$ cat src/rtl/mux_rr_if.sv
// Handshake bundle between two requesters, the round-robin arbiter and one consumer.
// master = requester/consumer side, slave = arbiter side.
interface mux_rr_if #(
  parameter int N = 3
);
  logic         a_valid;
  logic [N-1:0] a_data;
  logic         a_ready;
  logic         b_valid;
  logic [N-1:0] b_data;
  logic         b_ready;
  logic         sel;
  logic         out_valid;
  logic [N-1:0] out_data;
  logic         out_ready;

  modport master (
    output a_valid, a_data, b_valid, b_data, out_ready,
    input  a_ready, b_ready, sel, out_valid, out_data
  );

  modport slave (
    input  a_valid, a_data, b_valid, b_data, out_ready,
    output a_ready, b_ready, sel, out_valid, out_data
  );
endinterface

$ cat src/rtl/mux_rr_arbiter.sv
// Two-way round-robin arbiter with bounded bursts in front of a registered 2:1 mux.
// One output register stage; readies are combinational from grant state and output space.
module mux_rr_arbiter #(
  parameter int N         = 3,
  parameter int MAX_BURST = 4
) (
  input  logic    clk,
  input  logic    rst_n,
  mux_rr_if.slave bus
);
  localparam int CW = $clog2(MAX_BURST + 1);

  typedef enum logic [1:0] {IDLE, GRANT_A, GRANT_B} state_e;

  state_e         state_q, state_d;
  logic [CW-1:0]  cnt_q, cnt_d;
  logic           last_q, last_d;   // 1 = B was served last
  logic           sel_q, sel_d;
  logic           out_valid_q, out_valid_d;
  logic [N-1:0]   out_data_q, out_data_d;

  logic space, a_fire, b_fire;
  logic x_fire, x_valid, y_valid, burst_done;

  assign space       = !out_valid_q | bus.out_ready;
  assign bus.a_ready = (state_q == GRANT_A) & space;
  assign bus.b_ready = (state_q == GRANT_B) & space;
  assign a_fire      = bus.a_valid & bus.a_ready;
  assign b_fire      = bus.b_valid & bus.b_ready;

  assign bus.sel       = sel_q;
  assign bus.out_valid = out_valid_q;
  assign bus.out_data  = out_data_q;

  always_comb begin
    state_d    = state_q;
    cnt_d      = cnt_q;
    last_d     = last_q;
    sel_d      = sel_q;
    x_fire     = (state_q == GRANT_A) ? a_fire      : b_fire;
    x_valid    = (state_q == GRANT_A) ? bus.a_valid : bus.b_valid;
    y_valid    = (state_q == GRANT_A) ? bus.b_valid : bus.a_valid;
    burst_done = x_fire & (cnt_q == CW'(MAX_BURST - 1));
    case (state_q)
      IDLE: begin
        if (bus.a_valid && (!bus.b_valid || last_q)) begin
          state_d = GRANT_A;
          sel_d   = 1'b0;
          cnt_d   = '0;
        end else if (bus.b_valid) begin
          state_d = GRANT_B;
          sel_d   = 1'b1;
          cnt_d   = '0;
        end
      end
      GRANT_A, GRANT_B: begin
        if (x_fire) cnt_d = cnt_q + 1'b1;
        // Burst expiry with no rival restarts the count in place, no bubble.
        if (burst_done || !x_valid) begin
          cnt_d = '0;
          if (y_valid) begin
            state_d = (state_q == GRANT_A) ? GRANT_B : GRANT_A;
            sel_d   = (state_q == GRANT_A);
            last_d  = (state_q == GRANT_B);
          end else if (!x_valid) begin
            state_d = IDLE;
            last_d  = (state_q == GRANT_B);
          end
        end
      end
      default: state_d = IDLE;
    endcase
  end

  always_comb begin
    out_valid_d = out_valid_q;
    out_data_d  = out_data_q;
    if (a_fire) begin
      out_valid_d = 1'b1;
      out_data_d  = bus.a_data;
    end else if (b_fire) begin
      out_valid_d = 1'b1;
      out_data_d  = bus.b_data;
    end else if (bus.out_ready) begin
      out_valid_d = 1'b0;
    end
  end

  always_ff @(posedge clk or negedge rst_n) begin
    if (!rst_n) begin
      state_q     <= IDLE;
      cnt_q       <= '0;
      last_q      <= 1'b1;
      sel_q       <= 1'b0;
      out_valid_q <= 1'b0;
      out_data_q  <= '0;
    end else begin
      state_q     <= state_d;
      cnt_q       <= cnt_d;
      last_q      <= last_d;
      sel_q       <= sel_d;
      out_valid_q <= out_valid_d;
      out_data_q  <= out_data_d;
    end
  end
endmodule

$ cat src/flat_wrapper.sv
// flat-port wrapper written by rule: the top's interface ports become plain ports
module mux_rr_arbiter_flat 
#(
  parameter int N         = 3,
  parameter int MAX_BURST = 4
)
  (clk, rst_n, bus_a_valid, bus_a_data, bus_b_valid, bus_b_data, bus_out_ready, bus_a_ready, bus_b_ready, bus_sel, bus_out_valid, bus_out_data);
  mux_rr_if #(.N(N)) bus_i ();
  input  logic clk;
  input  logic rst_n;
  input wire logic [$bits(bus_i.a_valid)-1:0] bus_a_valid;
  input wire logic [$bits(bus_i.a_data)-1:0] bus_a_data;
  input wire logic [$bits(bus_i.b_valid)-1:0] bus_b_valid;
  input wire logic [$bits(bus_i.b_data)-1:0] bus_b_data;
  input wire logic [$bits(bus_i.out_ready)-1:0] bus_out_ready;
  output wire logic [$bits(bus_i.a_ready)-1:0] bus_a_ready;
  output wire logic [$bits(bus_i.b_ready)-1:0] bus_b_ready;
  output wire logic [$bits(bus_i.sel)-1:0] bus_sel;
  output wire logic [$bits(bus_i.out_valid)-1:0] bus_out_valid;
  output wire logic [$bits(bus_i.out_data)-1:0] bus_out_data;
  assign bus_i.a_valid = bus_a_valid;
  assign bus_i.a_data = bus_a_data;
  assign bus_i.b_valid = bus_b_valid;
  assign bus_i.b_data = bus_b_data;
  assign bus_i.out_ready = bus_out_ready;
  assign bus_a_ready = bus_i.a_ready;
  assign bus_b_ready = bus_i.b_ready;
  assign bus_sel = bus_i.sel;
  assign bus_out_valid = bus_i.out_valid;
  assign bus_out_data = bus_i.out_data;
  mux_rr_arbiter #(.N(N), .MAX_BURST(MAX_BURST)) u_core (.clk(clk), .rst_n(rst_n), .bus(bus_i));
endmodule
$ cat config.mk
export PLATFORM = ihp-sg13g2
export DESIGN_NAME = mux_rr_arbiter_flat
export DESIGN_NICKNAME = d
export VERILOG_FILES = /design/src/rtl/mux_rr_if.sv /design/src/rtl/mux_rr_arbiter.sv /design/src/flat_wrapper.sv
export SDC_FILE = /design/constraint.sdc
export NUM_CORES = 1
export LEC_CHECK = 0
export BUFFER_PORTS_ARGS = -buffer_cell sg13g2_buf_4
export CAP_MARGIN = 20
export CORE_AREA = 20 20 83 86
export DETAILED_ROUTE_END_ITERATION = 12
export DIE_AREA = 0 0 103 106
export SLEW_MARGIN = 20
export SYNTH_ARGS = -nofsm -noshare
export SYNTH_HDL_FRONTEND = slang
export SYNTH_SLANG_ARGS = --single-unit
$ cat constraint.sdc
create_clock -name clk -period 1.3 [get_ports clk]
set_clock_uncertainty 0.1 [all_clocks]
set_input_delay 0.195 -clock clk [delete_from_list [all_inputs] [get_ports clk]]
set_output_delay 0.195 -clock clk [all_outputs]
set_load 0.01 [all_outputs]
==> flow_summary.rst, run 1 <==
.. list-table::
   :header-rows: 1

   * - Metric
     - Value
   * - Number of warnings reported in the yosys synthesis log
     - 1
   * - Width of the die
     - ~100 um
   * - Setup repair after global routing missed its margin
     - true
   * - Clock buffer count from CTS
     - 3
   * - Power per Cell Area
     - 623.7 nW/um^2
   * - Layout Cell Area excl Fill
     - 1522 um^2
   * - Count of unique library cells instantiated by Yosys
     - 22
   * - Well Taps
     - 0
   * - Routed len/inst
     - 22.38 um
   * - Tmin final
     - approximately 1.3 ns
   * - Share of post-route cells with drive strength above 1
     - a little under a quarter
   * - Remaining global-route overflow
     - 0
   * - Antenna diode count
     - 0
   * - Final-report setup violation count
     - 0
   * - Antenna-violating nets left
     - 0
   * - Pins over their fanout limit
     - 0
   * - Min-delay worst type
     - in2async
   * - Initial core utilization
     - 31.49%
   * - Beginning of the worst register-to-register path
     - u_core.state_q[0]$_DFFE_PN0P_
   * - Total number of H-tree levels
     - 1
   * - GP Congestion
     - 0.4859
   * - Clock transition at path regs
     - ~0.080 ns
   * - Maximum buffer depth of the clock tree
     - 2
   * - Via count of the routed design
     - between 600 and 700
   * - Vias in the first global route
     - 655
   * - Area fraction of the dominant cell type after synthesis
     - between 40% and 50%
   * - Setup slack of the worst register-to-register path
     - 0.02 ns
   * - Root buffer cell
     - sg13g2_buf_2
   * - Via-to-Cell Ratio
     - between 5 and 6
   * - Multi-input logic area
     - roughly 560 um^2
   * - CTS tree
     - built
   * - Worst reg-to-reg path cell count
     - 7
   * - Wire length reported by the detailed router
     - 2.327 mm
   * - Layout Cells excl Fill
     - 104
   * - Detailed placer's ending HPWL
     - 1.883 mm
   * - Endpoint kind of the worst setup timing path
     - flip-flop
   * - Data arrival at the endpoint of the critical path
     - approximately 1.2 ns
   * - Number of primary I/O pins
     - 18
   * - Synth top area cells
     - sg13g2_dfrbpq_1 45%, sg13g2_mux2_1 9.2%, sg13g2_a221oi_1 4.9%, sg13g2_nand2_1 4.3%, sg13g2_nand3b_1 4.3%
   * - Total global-route track usage
     - roughly 3.3%
   * - DRC violations left
     - 0
   * - Post-synthesis cell type with the largest combined area
     - sg13g2_dfrbpq_1
   * - Post-synth net total
     - 83
   * - Vertical extent of the die
     - about 110 um
   * - Critical path start-end classification
     - reg2reg
   * - Placed Cells incl. Taps
     - 97
   * - Post-Syn Area
     - 1188 um^2
   * - Pin count of the biggest net entering global routing
     - 9
   * - Post-layout nets
     - between 100 and 150
   * - Post-Synthesis Cells
     - 72
   * - Portion of the post-synthesis area used by sequential elements
     - 45.34%
   * - Worst IR drop on VDD
     - between 0.004 and 0.005 V
   * - Cell Area, Placed
     - around 1500 um^2
   * - Iteration count of the initial detailed-routing pass
     - 3
   * - Violation count after the first detailed-route iteration
     - 32
   * - Number of inserted filler cells in the final layout
     - approximately 240
   * - Worst-Skew Late Latency
     - about 0.17 ns
   * - Clock net sink count
     - 11
   * - Max frequency
     - between 700 and 800 MHz
   * - Final Hold Fails
     - 0
   * - Area used by sequential logic in the layout
     - between 500 and 600 um^2
   * - Number of buffers inserted for hold repair after clock tree synthesis
     - 0
   * - Synthesized flop and latch total
     - 11
   * - Site row count
     - 16
   * - Capture point of the worst reg-to-reg path
     - u_core.cnt_q[1]$_DFFE_PN0P_
   * - Slew at the pin with the worst max-slew slack
     - 0.2304 ns
   * - Core area
     - about 3800 um^2
   * - CP Max Fanout
     - 5
   * - Max cap viols
     - 0
   * - Area added between synthesis and finish
     - 28.09%
   * - First-pass GRT wire length
     - 3.880 mm
   * - Final max-slew violation count
     - 0
   * - Status
     - finished clean
   * - Synthesized area per cell
     - 16.51 um^2
   * - Post-route clock period utilization
     - a little over nine tenths
   * - Number of antenna violations at the first check in global routing
     - 0
   * - Quantity of I/O buffers inserted on ports
     - 17
   * - Relative slew margins
     - about nine tenths
   * - Die outline area
     - roughly 11000 um^2
   * - Critical path data required time
     - 1.25 ns
   * - Total leakage power
     - about 150 nW
   * - Type of origin of the critical path
     - flip-flop
   * - Summed negative setup slack over all endpoints
     - 0 ns
==> sequential cells by signal, summed over array words and instances (netlist names) <==
register,cells
u_core.cnt_q,3
u_core.bus.out_data,3
u_core.last_q,1
u_core.bus.sel,1
u_core.bus.out_valid,1
u_core.state_q,2
==> critical path: stages, from the launching register on <==
cell and delay, ns:
sg13g2_dfrbpq_2 0.22, sg13g2_nand3b_1 0.12, sg13g2_a221oi_1 0.17, sg13g2_buf_1 0.11, sg13g2_o21ai_1 0.06, sg13g2_a221oi_1 0.22
sg13g2_buf_1 0.12, sg13g2_nor2_1 0.03
==> cell families after synthesis <==
logic type | after synthesis | share of synthesized area (%)
AOI/OAI and AO/OA | 16 | 14.50
xor gates and xnor gates | 2 | 2.443
buffers and inverters | 9 | 7.481
DFF | 11 | 45.34
muxes | 6 | 9.161
and+or+nand+nor | 28 | 21.07
==> cells in the mapped netlist, drive strengths merged <==
cell and count:
dfrbpq 11, nand2 7, inv 6, mux2 6
nor2 6, a21oi 5, o21ai 5, a221oi 4
nand3b 4, nor3 4, buf 3, nand3 2
a21o 1, a22oi 1, and2 1, and3 1
nor2b 1, nor4 1, or2 1, xnor2 1
xor2 1
==> layer usage <==
| metal | track usage [%] | up-vias | wire length (um) |
|---|---|---|---|
| Metal5 | 0 | - | 0 |
| Metal4 | 0 | 0 | 0 |
| Metal3 | 4.707 | 0 | 1067 |
| Metal2 | 9.149 | 293 | 1259 |
| Metal1 | - | 326 | - |
==> placed cells by master (no fill, tap or decap), types with 5 or more instances in the layout <==
master           synthesis  routed
sg13g2_dfrbpq_1         11       9
sg13g2_buf_1             0      13
sg13g2_mux2_1            6       6
sg13g2_inv_1             6       7
sg13g2_nand2_1           7       6
sg13g2_a21oi_1           5       5
sg13g2_o21ai_1           5       5
sg13g2_nor2_1            6       6
sg13g2_buf_4             0      17
==> where the power goes <==
part           switching, mW  internal (mW)  total [mW]
Sequential            0.0339          0.550       0.584
Clock                 0.0756         0.0486       0.124
Combinational         0.0992          0.142       0.241
==> metrics by stage <==
stage	worst slack (ns)	utilization, %	hold WS (ns)	total power [mW]
floorplan	0.06863	-	0.1464	0.7151
global placement	0.06321	38.70	0.1577	0.8318
detailed placement	-0.001327	38.70	0.1772	0.8323
CTS	0.01606	39.57	0.1009	0.9556
global route	-0.09966	40.34	0.08837	1.003
finish	0.02221	40.34	0.1080	0.9495
==> worst max-delay path by stage <==
stage | start | endpoint | slack, ns | cells after the start
after floorplan | u_core.state_q[0]$_DFFE_PN0P_ | u_core.cnt_q[2]$_DFFE_PN0P_ | 0.07 | 7
after global placement | bus_a_valid | u_core.cnt_q[2]$_DFFE_PN0P_ | 0.06 | 6
after detailed placement | bus_a_valid | u_core.cnt_q[2]$_DFFE_PN0P_ | -0.001 | 6
after CTS | u_core.state_q[1]$_DFFE_PN0P_ | u_core.cnt_q[2]$_DFFE_PN0P_ | 0.02 | 5
after global routing | u_core.state_q[0]$_DFFE_PN0P_ | u_core.cnt_q[2]$_DFFE_PN0P_ | -0.1 | 6
final | u_core.state_q[0]$_DFFE_PN0P_ | u_core.cnt_q[1]$_DFFE_PN0P_ | 0.02 | 7
==> timing repair <==
item	CTS	global route
resized for setup	0	3
setup endpoints to repair	0	6
setup buffers	0	3
==> final cells by class <==
class,count,area share [%]
Sequential cell,11,35.64
Multi-Input combinational cell,52,37.07
Inverter,6,2.145
Clock buffer,3,1.788
Timing Repair Buffer,31,23.00
Clock inverter,1,0.3576
Note: power is estimated with default switching activity, not from simulation.
==> run 2: changes to the inputs <==
- clock period: 1.3 -> 1.09 ns (I/O delays scaled with it)
==> run 2 against run 1 <==
The flow now finishes with violations (negative setup slack). Register-to-register slack lost 0.13 ns. Non-clock buffer count is 10 higher. Largest cell class unchanged. Routed wire length grew 15%. Clock-buffer cell count stayed put. Critical path type unchanged. Critical path depth unchanged. First-iteration DRC count decreased by 38%.
==> flow_summary.rst, run 2 (synthesis results as in run 1) <==
.. list-table::
   :header-rows: 1

   * - Metric
     - Value
   * - Status
     - finished with violations
   * - Failing checks
     - negative setup slack
   * - Maximum buffer depth of the clock tree
     - 2 (unchanged)
   * - Remaining global-route overflow
     - 0 (unchanged)
   * - Violation count after the first detailed-route iteration
     - 20 (-38%)
   * - Vias in the first global route
     - 700 (+6.9%)
   * - Min-delay worst type
     - in2async
   * - Number of antenna violations at the first check in global routing
     - 0 (unchanged)
   * - Final-report setup violation count
     - 11 (+11)
   * - Total leakage power
     - 139.5 nW (-6.5%)
   * - CTS tree
     - built
   * - Commonest cells after routing, fill and taps aside
     - 17 x sg13g2_buf_4, 16 x sg13g2_buf_1, 9 x sg13g2_buf_2, 9 x sg13g2_dfrbpq_1
   * - Root buffer cell
     - sg13g2_buf_2
   * - Max cap viols
     - 0 (unchanged)
   * - Die outline area
     - 10920 um^2 (unchanged)
   * - GP Congestion
     - 0.5107 (+5.1%)
   * - Clock transition at path regs
     - 0.07 ns (about the same)
   * - Wire length reported by the detailed router
     - 2.675 mm (+15%)
   * - Relative slew margins
     - 94.14% (+3.3 points)
   * - Pins over their fanout limit
     - 0 (unchanged)
   * - Iteration count of the initial detailed-routing pass
     - 4 (+1)
   * - Layout Cells excl Fill
     - 114 (+9.6%)
   * - CP Max Fanout
     - 4 (-1)
   * - Area added between synthesis and finish
     - 40.46%
   * - Summed negative setup slack over all endpoints
     - -0.6818 ns (-0.6818 ns)
   * - Setup crit start
     - u_core.state_q[0]$_DFFE_PN0P_
   * - Site row count
     - 16 (unchanged)
   * - Critical path destination
     - u_core.cnt_q[2]$_DFFE_PN0P_
   * - Max frequency
     - 834.4 MHz (+6.6%)
   * - Cell Area, Placed
     - 1520 um^2 (+4.1%)
   * - Worst-Skew Late Latency
     - 0.17 ns (about the same)
   * - Pin count of the biggest net entering global routing
     - 9 (unchanged)
   * - Layout Cell Area excl Fill
     - 1669 um^2 (+9.7%)
   * - Metal2 wire length
     - 1.341 mm (+6.5%)
   * - Routed len/inst
     - 23.46 um (+4.9%)
   * - Placed Cells incl. Taps
     - 105 (+8.2%)
   * - Initial core utilization
     - 31.49% (unchanged)
   * - Antenna-violating nets left
     - 0 (unchanged)
   * - Setup repair after global routing missed its margin
     - true
   * - Quantity of I/O buffers inserted on ports
     - 17 (unchanged)
   * - Slew at the pin with the worst max-slew slack
     - 0.1470 ns (-0.08345 ns)
   * - Via-to-Cell Ratio
     - 5.833 (-2.0%)
   * - Most common library cell in the layout ignoring fill and taps
     - sg13g2_buf_4
   * - Core area
     - 3774 um^2 (unchanged)
   * - Via count of the routed design
     - 665 (+7.4%)
   * - Beginning of the worst register-to-register path
     - u_core.state_q[0]$_DFFE_PN0P_
   * - Power after layout
     - 1.188 mW (+25%)
   * - Setup slack of the critical path after layout
     - -0.1085 ns (-0.1307 ns)
   * - Well Taps
     - 0 (unchanged)
   * - Clock net sink count
     - 11 (unchanged)
   * - Critical path start-end classification
     - reg2reg
   * - Data arrival at the endpoint of the critical path
     - 1.17 ns (-0.06 ns)
   * - Post-route clock period utilization
     - 110.0% (+12 points)
   * - Amount of wire on Metal4 after detailed routing
     - 120 um (+120 um)
   * - Width of the die
     - 103 um (unchanged)
   * - Capture point of the worst reg-to-reg path
     - u_core.cnt_q[2]$_DFFE_PN0P_
   * - Vertical extent of the die
     - 106 um (unchanged)
   * - Power per Cell Area
     - 711.5 nW/um^2 (+14%)
   * - Number of primary I/O pins
     - 18 (unchanged)
   * - Tmin final
     - 1.198 ns (-0.07931 ns)
   * - Worst IR drop on VDD
     - 0.004365 V (+1.4%)
   * - Total number of H-tree levels
     - 1 (unchanged)
   * - DRC violations left
     - 0 (unchanged)
   * - Share of post-route cells with drive strength above 1
     - 32.46% (+9.4 points)
   * - Type of origin of the critical path
     - flip-flop
   * - Final Hold Fails
     - 0 (unchanged)
   * - Antenna diode count
     - 0 (unchanged)
   * - Final max-slew violation count
     - 0 (unchanged)
   * - First-pass GRT wire length
     - 4.442 mm (+14%)
   * - Endpoint kind of the worst setup timing path
     - flip-flop
   * - Utilization after layout
     - 44.23% (+3.9 points)
   * - Clock buffer count from CTS
     - 3 (unchanged)
   * - Total global-route track usage
     - 3.766% (+0.47 points)
   * - Metal3 Wirelength
     - 1.213 mm (+14%)
   * - Detailed placer's ending HPWL
     - 2.020 mm (+7.3%)
   * - Setup slack of the worst register-to-register path
     - -0.11 ns (-0.13 ns)
   * - Post-layout nets
     - 126 (+8.6%)
   * - Critical path data required time
     - 1.06 ns (-0.19 ns)
   * - Worst reg-to-reg path cell count
     - 7 (unchanged)
   * - Number of buffers inserted for hold repair after clock tree synthesis
     - 0 (unchanged)
## run 2: critical path, stage by stage (launching register included)
cell	delay, ns
sg13g2_dfrbpq_2	0.21
sg13g2_nand3b_1	0.12
sg13g2_a221oi_1	0.18
sg13g2_buf_2	0.13
sg13g2_o21ai_1	0.06
sg13g2_a221oi_1	0.13
sg13g2_buf_2	0.12
sg13g2_a21oi_2	0.05
## run 2: stage by stage
step / hold slack [ns] / setup slack [ns]
after floorplan: 0.1421 / -0.1266
after global placement: 0.2135 / -0.1351
after detailed placement: 0.2161 / -0.1627
after CTS: 0.06776 / -0.07760
after global routing: 0.05223 / -0.1729
final: 0.07275 / -0.1085
## run 2: final cells by class
type                       instances  area [um^2]
clock buffer                       3        27.22
clock inverter                     1        5.443
fill                             246         2105
inverter                           6        39.92
multi-input combinational         52        589.7
sequential                        11        542.5
timing repair buffer              41        464.5
## run 2: layer usage
| metal | global-route usage [%] | vias to the layer above | part of all wire (%) |
|---|---|---|---|
| Metal3 | 5.464 | 21 | 45 |
| Metal5 | 0 | - | 0 |
| Metal1 | - | 346 | - |
| Metal4 | 0.1839 | 0 | 4.5 |
| Metal2 | 10.16 | 298 | 50 |
## run 2: report_power, final
group	internal, mW	switching (mW)
Clock	0.0580	0.0902
Combinational	0.201	0.144
Sequential	0.656	0.0380
Total	0.916	0.272
## run 2: how the worst min path moves through the flow
stage / from / end / slack, ns / depth (start not counted)
final: rst_n / u_core.last_q$_DFFE_PN1P_ / 0.07 / 1
after global routing: rst_n / u_core.last_q$_DFFE_PN1P_ / 0.05 / 1
after CTS: rst_n / u_core.last_q$_DFFE_PN1P_ / 0.07 / 1
after detailed placement: u_core.bus.out_data[0]$_DFFE_PN0P_ / u_core.bus.out_data[0]$_DFFE_PN0P_ / 0.22 / 1
after global placement: u_core.bus.out_data[0]$_DFFE_PN0P_ / u_core.bus.out_data[0]$_DFFE_PN0P_ / 0.21 / 1
after floorplan: bus_b_valid / u_core.state_q[0]$_DFFE_PN0P_ / 0.14 / 1
## run 2: what timing repair did
item / CTS / global route
pin swaps: 5 / 4
gates cloned: 0 / 0
setup endpoints to repair: 12 / 12
resized for setup: 12 / 6
setup buffers: 3 / 2
==> run 3: changes to the inputs <==
- CELL_PAD_IN_SITES_DETAIL_PLACEMENT: unset -> 2
- CELL_PAD_IN_SITES_GLOBAL_PLACEMENT: unset -> 2
- CORE_AREA: 20 20 83 86 -> unset
- CORE_MARGIN: unset -> 20
- CORE_UTILIZATION: unset -> 30
- DIE_AREA: 0 0 103 106 -> unset
- PLACE_DENSITY_LB_ADDON: unset -> 0.1
- SLEW_MARGIN: 20 -> 25
==> run 3 against run 2 <==
Non-clock buffer count up 5. The flow still finishes with violations (negative setup slack). Power up 2.8%. Cell area up 4.5%. Die area down 2.9%. Flip-flop and latch count unchanged. Highest routed layer unchanged. Combinational power up 8.4%. Global-route usage up 0.48 points. Critical endpoint unchanged.
==> flow_summary.rst, run 3 (synthesis results as in run 1) <==
.. list-table::
   :header-rows: 1

   * - Metric
     - Value
   * - Total net switching power
     - 0.2865 mW (+5.4%)
   * - Share of post-route cells with drive strength above 1
     - 33.61% (+1.2 points)
   * - Critical Path Slowest Stage Cell
     - sg13g2_dfrbpq_2
   * - Final Hold Fails
     - 0 (unchanged)
   * - Width of the die
     - 102.9 um (about the same)
   * - CTS tree
     - built
   * - Layout Cells excl Fill
     - 119 (+4.4%)
   * - Remaining global-route overflow
     - 0 (unchanged)
   * - Core area
     - 3538 um^2 (-6.2%)
   * - Min-delay worst type
     - in2async
   * - Max frequency
     - 778.3 MHz (-6.7%)
   * - Summed negative setup slack over all endpoints
     - -1.087 ns (-0.4050 ns)
   * - Via-to-Cell Ratio
     - 5.546 (-4.9%)
   * - Cells along the critical path
     - nand3b_1 > a221oi_1 > buf_2 > o21ai_1 > a221oi_1 > buf_1 > a21oi_2
   * - Data arrival at the endpoint of the critical path
     - 1.26 ns (+0.09 ns)
   * - Final max-slew violation count
     - 0 (unchanged)
   * - Endpoint kind of the worst setup timing path
     - flip-flop
   * - Part of the total power dissipated in the clock network
     - 12.4% (about the same)
   * - Power after layout
     - 1.221 mW (+2.8%)
   * - Failing checks
     - negative setup slack
   * - Post-route clock period utilization
     - 117.9% (+7.9 points)
   * - Iteration count of the initial detailed-routing pass
     - 4 (unchanged)
   * - Power per Cell Area
     - 700.3 nW/um^2 (-1.6%)
   * - Via count of the routed design
     - 660 (-0.75%)
   * - Number of antenna violations at the first check in global routing
     - 0 (unchanged)
   * - Number of inserted filler cells in the final layout
     - 239 (-2.8%)
   * - Post-layout nets
     - 131 (+4.0%)
   * - Wire length reported by the detailed router
     - 3.087 mm (+15%)
   * - Pins over their fanout limit
     - 0 (unchanged)
   * - First-pass GRT wire length
     - 4.874 mm (+9.7%)
   * - GR Metal2 Demand/Resource
     - 12.36% (+2.2 points)
   * - Total number of H-tree levels
     - 1 (unchanged)
   * - Violation count after the first detailed-route iteration
     - 31 (+55%)
   * - Well Taps
     - 0 (unchanged)
   * - Routed len/inst
     - 25.94 um (+11%)
   * - Vias in the first global route
     - 740 (+5.7%)
   * - Detailed placer's ending HPWL
     - 2.361 mm (+17%)
   * - Area added between synthesis and finish
     - 46.72%
   * - Pin count of the biggest net entering global routing
     - 9 (unchanged)
   * - Status
     - finished with violations
   * - Tmin final
     - 1.285 ns (+0.08643 ns)
   * - Setup repair after global routing missed its margin
     - true
   * - Setup slack of the worst register-to-register path
     - -0.19 ns (-0.09 ns)
   * - Antenna-violating nets left
     - 0 (unchanged)
   * - Maximum buffer depth of the clock tree
     - 2 (unchanged)
   * - Vertical extent of the die
     - 102.9 um (-2.9%)
   * - Most common library cell in the layout ignoring fill and taps
     - sg13g2_buf_1
   * - Final-report setup violation count
     - 12 (+1)
   * - Root buffer cell
     - sg13g2_buf_2
   * - Proportion of power drawn by flip-flops and latches
     - 56.9% (-1.6 points)
   * - Placed Cells incl. Taps
     - 108 (+2.9%)
   * - CP Max Fanout
     - 3 (-1)
   * - Clock buffer count from CTS
     - 3 (unchanged)
   * - Slew at the pin with the worst max-slew slack
     - 0.1746 ns (+0.02763 ns)
   * - Worst path most repeated cell
     - sg13g2_a221oi_1
   * - Number of primary I/O pins
     - 18 (unchanged)
   * - Grt Metal3 use
     - 5.550% (+0.086 points)
   * - Commonest cells after routing, fill and taps aside
     - 20 x sg13g2_buf_1, 16 x sg13g2_buf_4, 9 x sg13g2_buf_2, 9 x sg13g2_dfrbpq_1
   * - Antenna diode count
     - 0 (unchanged)
   * - Metal4 GRT Util
     - 0% (-0.18 points)
   * - DRC violations left
     - 0 (unchanged)
   * - Type of origin of the critical path
     - flip-flop
   * - Total global-route track usage
     - 4.251% (+0.48 points)
   * - Internal power component
     - 0.9344 mW (+2.0%)
   * - Most used routing layer
     - Metal2
   * - Worst reg-to-reg path cell count
     - 7 (unchanged)
   * - Worst IR drop on VDD
     - 0.004465 V (+2.3%)
   * - Clock transition at path regs
     - 0.07 ns (about the same)
   * - Max cap viols
     - 0 (unchanged)
   * - GP Congestion
     - 0.4668 (-8.6%)
   * - Critical path start-end classification
     - reg2reg
   * - Cell Area, Placed
     - 1557 um^2 (+2.4%)
   * - Setup slack of the critical path after layout
     - -0.1949 ns (-0.08643 ns)
   * - Initial core utilization
     - 33.59% (+2.1 points)
   * - Fraction of power spent switching nets
     - 23.46% (+0.57 points)
   * - Layout Cell Area excl Fill
     - 1744 um^2 (+4.5%)
   * - Clock net sink count
     - 11 (unchanged)
   * - Quantity of I/O buffers inserted on ports
     - 17 (unchanged)
   * - Die outline area
     - 10600 um^2 (-2.9%)
   * - Total leakage power
     - 120.6 nW (-14%)
   * - Beginning of the worst register-to-register path
     - u_core.state_q[1]$_DFFE_PN0P_
   * - Worst-Skew Late Latency
     - 0.17 ns (about the same)
   * - Combinational power share
     - 30.6% (+1.5 points)
   * - Maximum single-stage delay on the critical path
     - 0.21 ns (about the same)
   * - Relative slew margins
     - 93.04% (-1.1 points)
   * - Site row count
     - 15 (-1)
   * - Capture point of the worst reg-to-reg path
     - u_core.cnt_q[2]$_DFFE_PN0P_
   * - Critical path data required time
     - 1.06 ns (about the same)
-- run 3: final cells by class --
type	count	area (um^2)	share of cell area (%)
inverter	6	34.47	1.977
multi-input combinational	52	607.8	34.86
timing repair buffer	46	526.2	30.18
sequential	11	542.5	31.11
clock inverter	1	5.443	0.3122
clock buffer	3	27.22	1.561
-- run 3: critical path: cells and delay by family, from the launching register on --
| kind | cells | cell delay, ns |
|---|---|---|
| AND/OR/NAND/NOR | 1 | 0.15 |
| AO/OA/AOI/OAI | 4 | 0.48 |
| flip-flops | 1 | 0.21 |
| buffers and inverters | 2 | 0.25 |
-- run 3: through the flow --
stage	util (%)	hold WS, ns	setup slack (ns)
3_3_place_gp	44.00	0.2113	-0.1465
4_1_cts	47.08	0.09299	-0.1416
3_5_place_dp	44.00	0.2151	-0.2111
2_1_floorplan	-	0.1421	-0.1266
5_1_grt	49.28	0.07609	-0.2923
6_report	49.28	0.09921	-0.1949
-- run 3: how the worst max path moves through the flow --
stage | cells past startpoint | slack [ns] | start | endpoint
global placement | 7 | -0.15 | bus_b_valid | u_core.state_q[1]$_DFFE_PN0P_
finish | 7 | -0.19 | u_core.state_q[1]$_DFFE_PN0P_ | u_core.cnt_q[2]$_DFFE_PN0P_
detailed placement | 7 | -0.21 | bus_b_valid | u_core.state_q[1]$_DFFE_PN0P_
floorplan | 7 | -0.13 | u_core.state_q[1]$_DFFE_PN0P_ | u_core.cnt_q[2]$_DFFE_PN0P_
global route | 7 | -0.29 | u_core.state_q[0]$_DFFE_PN0P_ | u_core.cnt_q[0]$_DFFE_PN0P_
CTS | 6 | -0.14 | u_core.state_q[1]$_DFFE_PN0P_ | u_core.cnt_q[1]$_DFFE_PN0P_
-- run 3: timing repair --
item / 4_1_cts / 5_1_grt
gates resized for setup: 13 / 9
setup buffers: 3 / 5
setup endpoints to repair: 12 / 12
pin swaps: 6 / 8
hold buffers: 0 / 0
-- run 3: power by group through the flow --
| stage | clock (mW) | sequential [mW] | combinational, mW |
|---|---|---|---|
| detailed placement | 0 | 0.702 | 0.331 |
| CTS | 0.158 | 0.693 | 0.357 |
| floorplan | 0 | 0.709 | 0.144 |
| global placement | 0 | 0.701 | 0.326 |
| finish | 0.152 | 0.695 | 0.374 |
| global route | 0.179 | 0.701 | 0.411 |
-- run 3: layer usage --
metal   part of all wire [%]  routed length (um)
Metal5                     0                   0
Metal4                  0.23                   7
Metal3                    35                1090
Metal2                    64                1989
